[config.mk]
export PLATFORM = ihp-sg13g2
export DESIGN_NAME = branch_predictor
export DESIGN_NICKNAME = d
export VERILOG_FILES = /design/src/rtl/branch_predictor.sv
export SDC_FILE = /design/constraint.sdc
export NUM_CORES = 2
export LEC_CHECK = 0
export BUFFER_PORTS_ARGS = -buffer_cell sg13g2_buf_2
export CORE_MARGIN = 35
export CORE_UTILIZATION = 55
export CTS_BUF_LIST = sg13g2_buf_4 sg13g2_buf_8
export DETAILED_ROUTE_END_ITERATION = 8
export PLACE_DENSITY = 0.79
export SYNTH_ARGS = -nofsm -noshare
export SYNTH_HDL_FRONTEND = slang
export SYNTH_SLANG_ARGS = --single-unit
[constraint.sdc]
create_clock -name clk -period 3.89 [get_ports clk]
set_input_delay 0.389 -clock clk [delete_from_list [all_inputs] [get_ports clk]]
set_output_delay 0.389 -clock clk [all_outputs]
set_load 0.01 [all_outputs]
[src/rtl/branch_predictor.sv]
// Direct-mapped branch target buffer with 2-bit direction counters.
// Zero-latency fetch lookup, training from EX, mispredict detection and saturating statistics.
module branch_predictor #(
  parameter int ADDR_W  = 32,
  parameter int INDEX_W = 4,
  parameter int TAG_W   = ADDR_W - INDEX_W - 2,
  parameter int CNT_W   = 16
) (
  input  logic              clk,
  input  logic              rst,
  input  logic [ADDR_W-1:0] IF_PC,
  output logic              Pred_Taken,
  output logic [ADDR_W-1:0] Pred_NextPC,
  input  logic              EX_Update,
  input  logic [ADDR_W-1:0] EX_PC,
  input  logic              EX_Taken,
  input  logic [ADDR_W-1:0] EX_Target,
  input  logic              EX_PredTaken,
  input  logic [ADDR_W-1:0] EX_PredNextPC,
  output logic              Mispredict,
  output logic [ADDR_W-1:0] Redirect_PC,
  output logic [CNT_W-1:0]  Branch_Count,
  output logic [CNT_W-1:0]  Mispredict_Count
);
  localparam int DEPTH = 1 << INDEX_W;

  logic [DEPTH-1:0]  r_valid;
  logic [TAG_W-1:0]  r_tag    [DEPTH];
  logic [ADDR_W-1:0] r_target [DEPTH];
  logic [1:0]        r_ctr    [DEPTH];
  logic [CNT_W-1:0]  r_branch_cnt;
  logic [CNT_W-1:0]  r_mispred_cnt;

  logic [INDEX_W-1:0] w_if_idx, w_ex_idx;
  logic [TAG_W-1:0]   w_if_tag, w_ex_tag;
  logic               w_if_hit, w_ex_hit;
  logic               w_unused;

  assign w_if_idx = IF_PC[INDEX_W+1:2];
  assign w_if_tag = IF_PC[ADDR_W-1:INDEX_W+2];
  assign w_ex_idx = EX_PC[INDEX_W+1:2];
  assign w_ex_tag = EX_PC[ADDR_W-1:INDEX_W+2];
  assign w_unused = ^{IF_PC[1:0], EX_PC[1:0]};

  // Lookup reads pre-update contents; no bypass from a same-cycle write.
  assign w_if_hit    = r_valid[w_if_idx] && (r_tag[w_if_idx] == w_if_tag);
  assign Pred_Taken  = w_if_hit && r_ctr[w_if_idx][1];
  assign Pred_NextPC = Pred_Taken ? r_target[w_if_idx] : IF_PC + ADDR_W'(4);

  assign w_ex_hit    = r_valid[w_ex_idx] && (r_tag[w_ex_idx] == w_ex_tag);
  assign Mispredict  = EX_Update && ((EX_Taken != EX_PredTaken) ||
                                     (EX_Taken && (EX_Target != EX_PredNextPC)));
  assign Redirect_PC = EX_Taken ? EX_Target : EX_PC + ADDR_W'(4);

  always_ff @(posedge clk) begin
    if (rst) begin
      r_valid <= '0;
      for (int i = 0; i < DEPTH; i++) begin
        r_tag[i]    <= '0;
        r_target[i] <= '0;
        r_ctr[i]    <= 2'b01;
      end
    end else if (EX_Update) begin
      if (w_ex_hit) begin
        if (EX_Taken) begin
          if (r_ctr[w_ex_idx] != 2'b11) r_ctr[w_ex_idx] <= r_ctr[w_ex_idx] + 2'd1;
          r_target[w_ex_idx] <= EX_Target;
        end else if (r_ctr[w_ex_idx] != 2'b00) begin
          r_ctr[w_ex_idx] <= r_ctr[w_ex_idx] - 2'd1;
        end
      end else if (EX_Taken) begin
        // Taken miss allocates (or evicts an alias) as weakly taken.
        r_valid[w_ex_idx]  <= 1'b1;
        r_tag[w_ex_idx]    <= w_ex_tag;
        r_target[w_ex_idx] <= EX_Target;
        r_ctr[w_ex_idx]    <= 2'b10;
      end
    end
  end

  always_ff @(posedge clk) begin
    if (rst) begin
      r_branch_cnt  <= '0;
      r_mispred_cnt <= '0;
    end else begin
      if (EX_Update && (r_branch_cnt != '1))  r_branch_cnt  <= r_branch_cnt + 1'b1;
      if (Mispredict && (r_mispred_cnt != '1)) r_mispred_cnt <= r_mispred_cnt + 1'b1;
    end
  end

  assign Branch_Count     = r_branch_cnt;
  assign Mispredict_Count = r_mispred_cnt;
endmodule

* Yosys cells after proc, flatten, opt, wreduce, memory -nomap -nowiden
Memories as Yosys holds them, arrays and structs flattened. Cells that the tools add are included.
Word-level totals: flip-flop bits (word level) 48, RAM bits 960, input bits 133, output and inout port bits 98, memories kept 3
Cells by class: add/subtract/negate cells 6, order comparisons 3, equality and inequality tests 7, muxes and demuxes 43, bitwise operators 5, reduce and logical (&&, ||, !) cells 14
Memories:
- r_target | words 16, bits a word 32, rd ports 1, clocked after Yosys merged registers in 0, wr ports 16, line 29 | logic [ADDR_W-1:0] r_target [DEPTH];
- r_tag | words 16, bits a word 26, rd ports 2, clocked after Yosys merged registers in 0, wr ports 16, line 28 | logic [TAG_W-1:0] r_tag [DEPTH];
- r_ctr | words 16, bits a word 2, rd ports 2, clocked after Yosys merged registers in 0, wr ports 16, line 30 | logic [1:0] r_ctr [DEPTH];
Operator list (count):
- $mux 32 | 4
- $add 32x3->32 const B | 2
- $eq 26x26->1 | 2
- $add 16x1->16 const B | 2
- $ne 16x16->1 const B | 2
- $ne 32x32->1 | 1
- $reduce_or 32->1 | 1
- $mux 1 | 29
- $mux 26 | 1
- $reduce_or 26->1 | 1
- $or 16x16->16 | 1
- $mux 4 | 3
- $lt 4x5->1 const B | 2
- $bmux 1 s4 | 2
- $logic_and 1x1->1 | 8
- $mux 2 | 3
- $demux 1 s4 | 1
- $ge 4x1->1 const B | 1
- $or 1x1->1 | 3
- $reduce_and 3->1 | 1
- $add 2x1->2 const B | 1
- $ne 2x2->1 const B | 1
- $reduce_bool 2->1 | 1
- $reduce_or 2->1 | 1
- 4 further kinds | 4

* Logic depth before layout (Yosys ltp)
An unclocked memory read counts as a cell.
word-level depth 12, depth in mapped cells 19, gate-level depth less buffers 11

* Worst setup path before layout
OpenSTA, ideal clock, no wires.
path kind in2out, start input port EX_PC[5], end output port Redirect_PC[31], arrival time 2336 ps, data required time 3501 ps, path slack 1165 ps, stages on the path 16, buffers on the path 5, cells stage by stage buf_4 -> nand4_1 -> buf_4 -> nor4_2 -> nand4_1 -> nor3_2 -> and4_1 -> buf_4 -> nand3_1 -> buf_4 -> nor3_2 -> and2_1 -> buf_8 -> nand4_1 -> xnor2_1 -> mux2_1
On the way: word-level cells in the longest chain between the ends 2
Ends and longest elaborated chain:
- start, declared | line 15 | input logic [ADDR_W-1:0] EX_PC,
- $add 32x3->32 | line 53 | assign Redirect_PC = EX_Taken ? EX_Target : EX_PC + ADDR_W'(4);
- $mux 32 | line 53
- end, declared | line 21 | output logic [ADDR_W-1:0] Redirect_PC,
No other way between the ends.

* Worst setup path in the final report
start input port IF_PC[2], end output port Pred_NextPC[5]
On the way: word-level cells in the longest chain between the ends 5
Ends and longest elaborated chain:
- start, declared | line 11 | input logic [ADDR_W-1:0] IF_PC,
- $mem_v2 16x26 or $bmux 1 s4 (tied branches)
- $eq 26x26->1 or $mux 1 (tied branches) | line 46 | assign w_if_hit = r_valid[w_if_idx] && (r_tag[w_if_idx] == w_if_tag);
- $logic_and 1x1->1 | line 46
- $logic_and 1x1->1 | line 47 | assign Pred_Taken = w_if_hit && r_ctr[w_if_idx][1];
- $mux 32 (*) | line 48 | assign Pred_NextPC = Pred_Taken ? r_target[w_if_idx] : IF_PC + ADDR_W'(4);
- end, declared | line 13 | output logic [ADDR_W-1:0] Pred_NextPC,
Mark *: on every way between the ends. The rest lies on a longest branch, timed or not. The select of a mux whose other input is x is not followed.

==> reports/qor.yml <==
outcome: "complete, but fails checks"
violations: "max-fanout violations"
root_buffer: "buf_8"
dr.pass1.iters: 5
synthTopCellsByCount: "nand2_1 (1,633), dfrbpq_1 (1,008), o21ai_1 (975)"
vias_per_cell: 6.496
drv_slew: 0
slew_headroom: 0.4985
wl_metal2_um: 125700
start_kind: "input port"
die_w_um: 503.3
yosysMostFrequentCell: "nand2_1"
worst_path_most_repeated_cell: "buf_1"
setup_viol: 0
drc: 0
post-route-min-period_ps: 3627
insertion_delay_ps: 470
syn_area_um2: 103300
crit_chain: "buf_2 > buf_2 > buf_1 > buf_1 > buf_1 > buf_1 > buf_1 > mux4_1 > mux4_1 > mux2_1 > buf_2"
p_switching_mw: 3.736
die_h_um: 503.3
worst_pin_slew_ps: 1257
grt_start_max_net_pins: 17
placedInstanceArea_um2: 113400
drv_cap: 0
num_antenna_cells: 0
cp-end-kind: "primary output"
hold_viol: 0
cts_buffer_depth: 4
wl_metal4_um: 23340
comb_power_share: 0.074
powerDensity_nw_per_um2: 186.2
yosys.cell_types.count: 34
htree_levels: 5
switching_share: 0.1706
grt_util_all_layers: 0.1304
row_count: 113
pin_count: 231
synth_top_area_frac: 0.4782
drtAntennaViolNets: 0
pwr-share-seq: 0.645
yosysTopAreaCell: "dfrbpq_1"
gp_congestion: 0.5837
wire_per_inst_um: 35.37
peakVddDrop_v: 0.009695
wl_metal3_um: 112900
grt_first_pass_wirelength_um: 377100
final_cell_area_um2: 117600
tns_ps: 0
avgSynthCellArea_um2: 17.59
numClockSinks: 1008
cts_resized: 0
grt_overflow_total: 0
die_area_um2: 253300
vias: 48440
yosys-top-cells-area: "dfrbpq_1 (48%), mux4_1 (14%), nand2_1 (11%)"
power.share.clock: 0.281
cts_tree: "done"
critPathKind: "input port to primary output"
grt_pass1_vias: 46430
ys_seq_area_frac: 0.4782
drive_gt1_frac: 0.07456
crit_required_ps: 3500
core-area_um2: 184900
drv_fanout: 1
syn_to_final_growth_pct: 13.90
crit_slowest_cell: "buf_1"
cts-buffers-inserted: 176
cts_setup_buffers: 0
critPathBufInv: 8
timing.fmax_mhz: 275.7
synthCells: 5872
min_period_over_period: 0.9325
power.leakage_nw: 4808
nNetsFinal: 7587
p_int_mw: 18.16
initial_core_util: 0.5584
rsz0062_at_grt: "no"
cts_hold_repair.buffers: 0
portBuffers: 230
synth_seq_cells: 1008
synth_flop_cell: "dfrbpq_1"
ys.warnings.count: 1
num_tap_cells: 0
max_stage_delay_ps: 430
antenna_found_initial: 1
finalClockSkew_ps: 17.40
critical-path-top-delay-family: "buffers and inverters"
clk_pin_slew_ps: 30
totalWireLength_um: 263800
path_max_fanout: 8
hp-class: "input port to flip-flop"
drt_iter0_drc: 3997
cp.arrival_ps: 3240
dp_hpwl_um: 209000
sequential cells by signal (all words and copies together), names as in the netlist:
register	cells
r_valid	16
r_target	512
Mispredict_Count	16
r_ctr	32
Branch_Count	16
r_tag	416
worst reg2reg max path, stage delays in order, from the launching register on:
cell      delay, ps
dfrbpq_1        200
mux2_1          120
nor3_1          160
a221oi_1        100
and4_1          150
a221oi_1        230
or4_1           170
or4_1           110
o21ai_1         130
nor2_1          960
buf_8           300
nand2_1          70
o21ai_1          50
metal layers:
metal   up-vias  share of wire  global-route usage
Metal1    23140              -                   -
Metal5        -         0.0066            0.002057
Metal4       93          0.088             0.01505
Metal2    22750           0.48              0.3142
Metal3     2457           0.43              0.2021
power groups by stage:
| stage | combinational (mW) | sequential, mW | clock [mW] |
|---|---|---|---|
| after detailed placement | 1.58 | 14.3 | 0 |
| final | 1.62 | 14.1 | 6.15 |
| after global routing | 1.71 | 14.1 | 6.49 |
| after global placement | 1.56 | 14.3 | 0 |
| after CTS | 1.58 | 14.1 | 6.10 |
| after floorplan | 1.13 | 14.3 | 0 |
area by class of cell:
type,count,area (um^2)
Fill cell,8981,67320
Sequential cell,1008,49380
Multi-Input combinational cell,3909,46390
Timing Repair Buffer,1015,8499
Tie cell,1008,7316
Clock buffer,177,4175
Inverter,336,1831
Clock inverter,4,27.22
worst paths after layout:
| check | start | endpoint | slack [ps] | cells past startpoint |
|---|---|---|---|---|
| max | IF_PC[2] | Pred_NextPC[5] | 260 | 11 |
| min | EX_Target[11] | r_target[13][11] | 150 | 3 |
| max reg2reg | r_tag[11][1] | r_tag[6][10] | 990 | 12 |
| min reg2reg | r_target[0][28] | r_target[0][28] | 290 | 2 |
through the flow:
step | power [mW] | cells | hold WS, ps | utilization | setup WS, ps
CTS | 21.80 | 7457 | 70.42 | 0.6360 | 292.0
detailed placement | 15.85 | 7276 | 284.8 | 0.6133 | 64.97
global placement | 15.83 | 7276 | 280.5 | 0.6133 | 142.6
global route | 22.32 | 7457 | 63.28 | 0.6360 | 134.3
floorplan | 15.39 | 6879 | 271.8 | - | 1165
finish | 21.90 | 7457 | 149.2 | 0.6360 | 262.6
cells by family (layout without fill, tap and decap cells):
kind of cell	count (synthesis)	in the layout	synth area share
flops	1008	1008	0.4782
simple gates	2141	2141	0.1594
mux	569	569	0.1750
xor+xnor	152	152	0.02137
compound gates	1047	1047	0.09345
buf+inv	954	1532	0.07251
other cells	1	1008	0.00007028
cell usage in the layout (no fill, tap or decap), types with 18 or more instances in the layout:
cell type / netlist / final
mux4_1: 388 / 388
buf_1: 416 / 645
a21oi_1: 28 / 28
nor2b_1: 55 / 55
buf_2: 89 / 317
dfrbpq_1: 1008 / 1008
a22oi_1: 18 / 18
inv_1: 335 / 338
or2_1: 34 / 34
nor2_1: 164 / 164
nor4_1: 18 / 18
xor2_1: 55 / 55
nand2_1: 1633 / 1633
nor3_1: 34 / 34
buf_4: 92 / 34
mux2_1: 181 / 181
xnor2_1: 97 / 97
nand4_1: 48 / 48
nand3_1: 66 / 66
o21ai_1: 975 / 975
nand2b_1: 42 / 42
tiehi: 1 / 1008
buf_8: 21 / 196
Power figures use the tool's default switching activity.
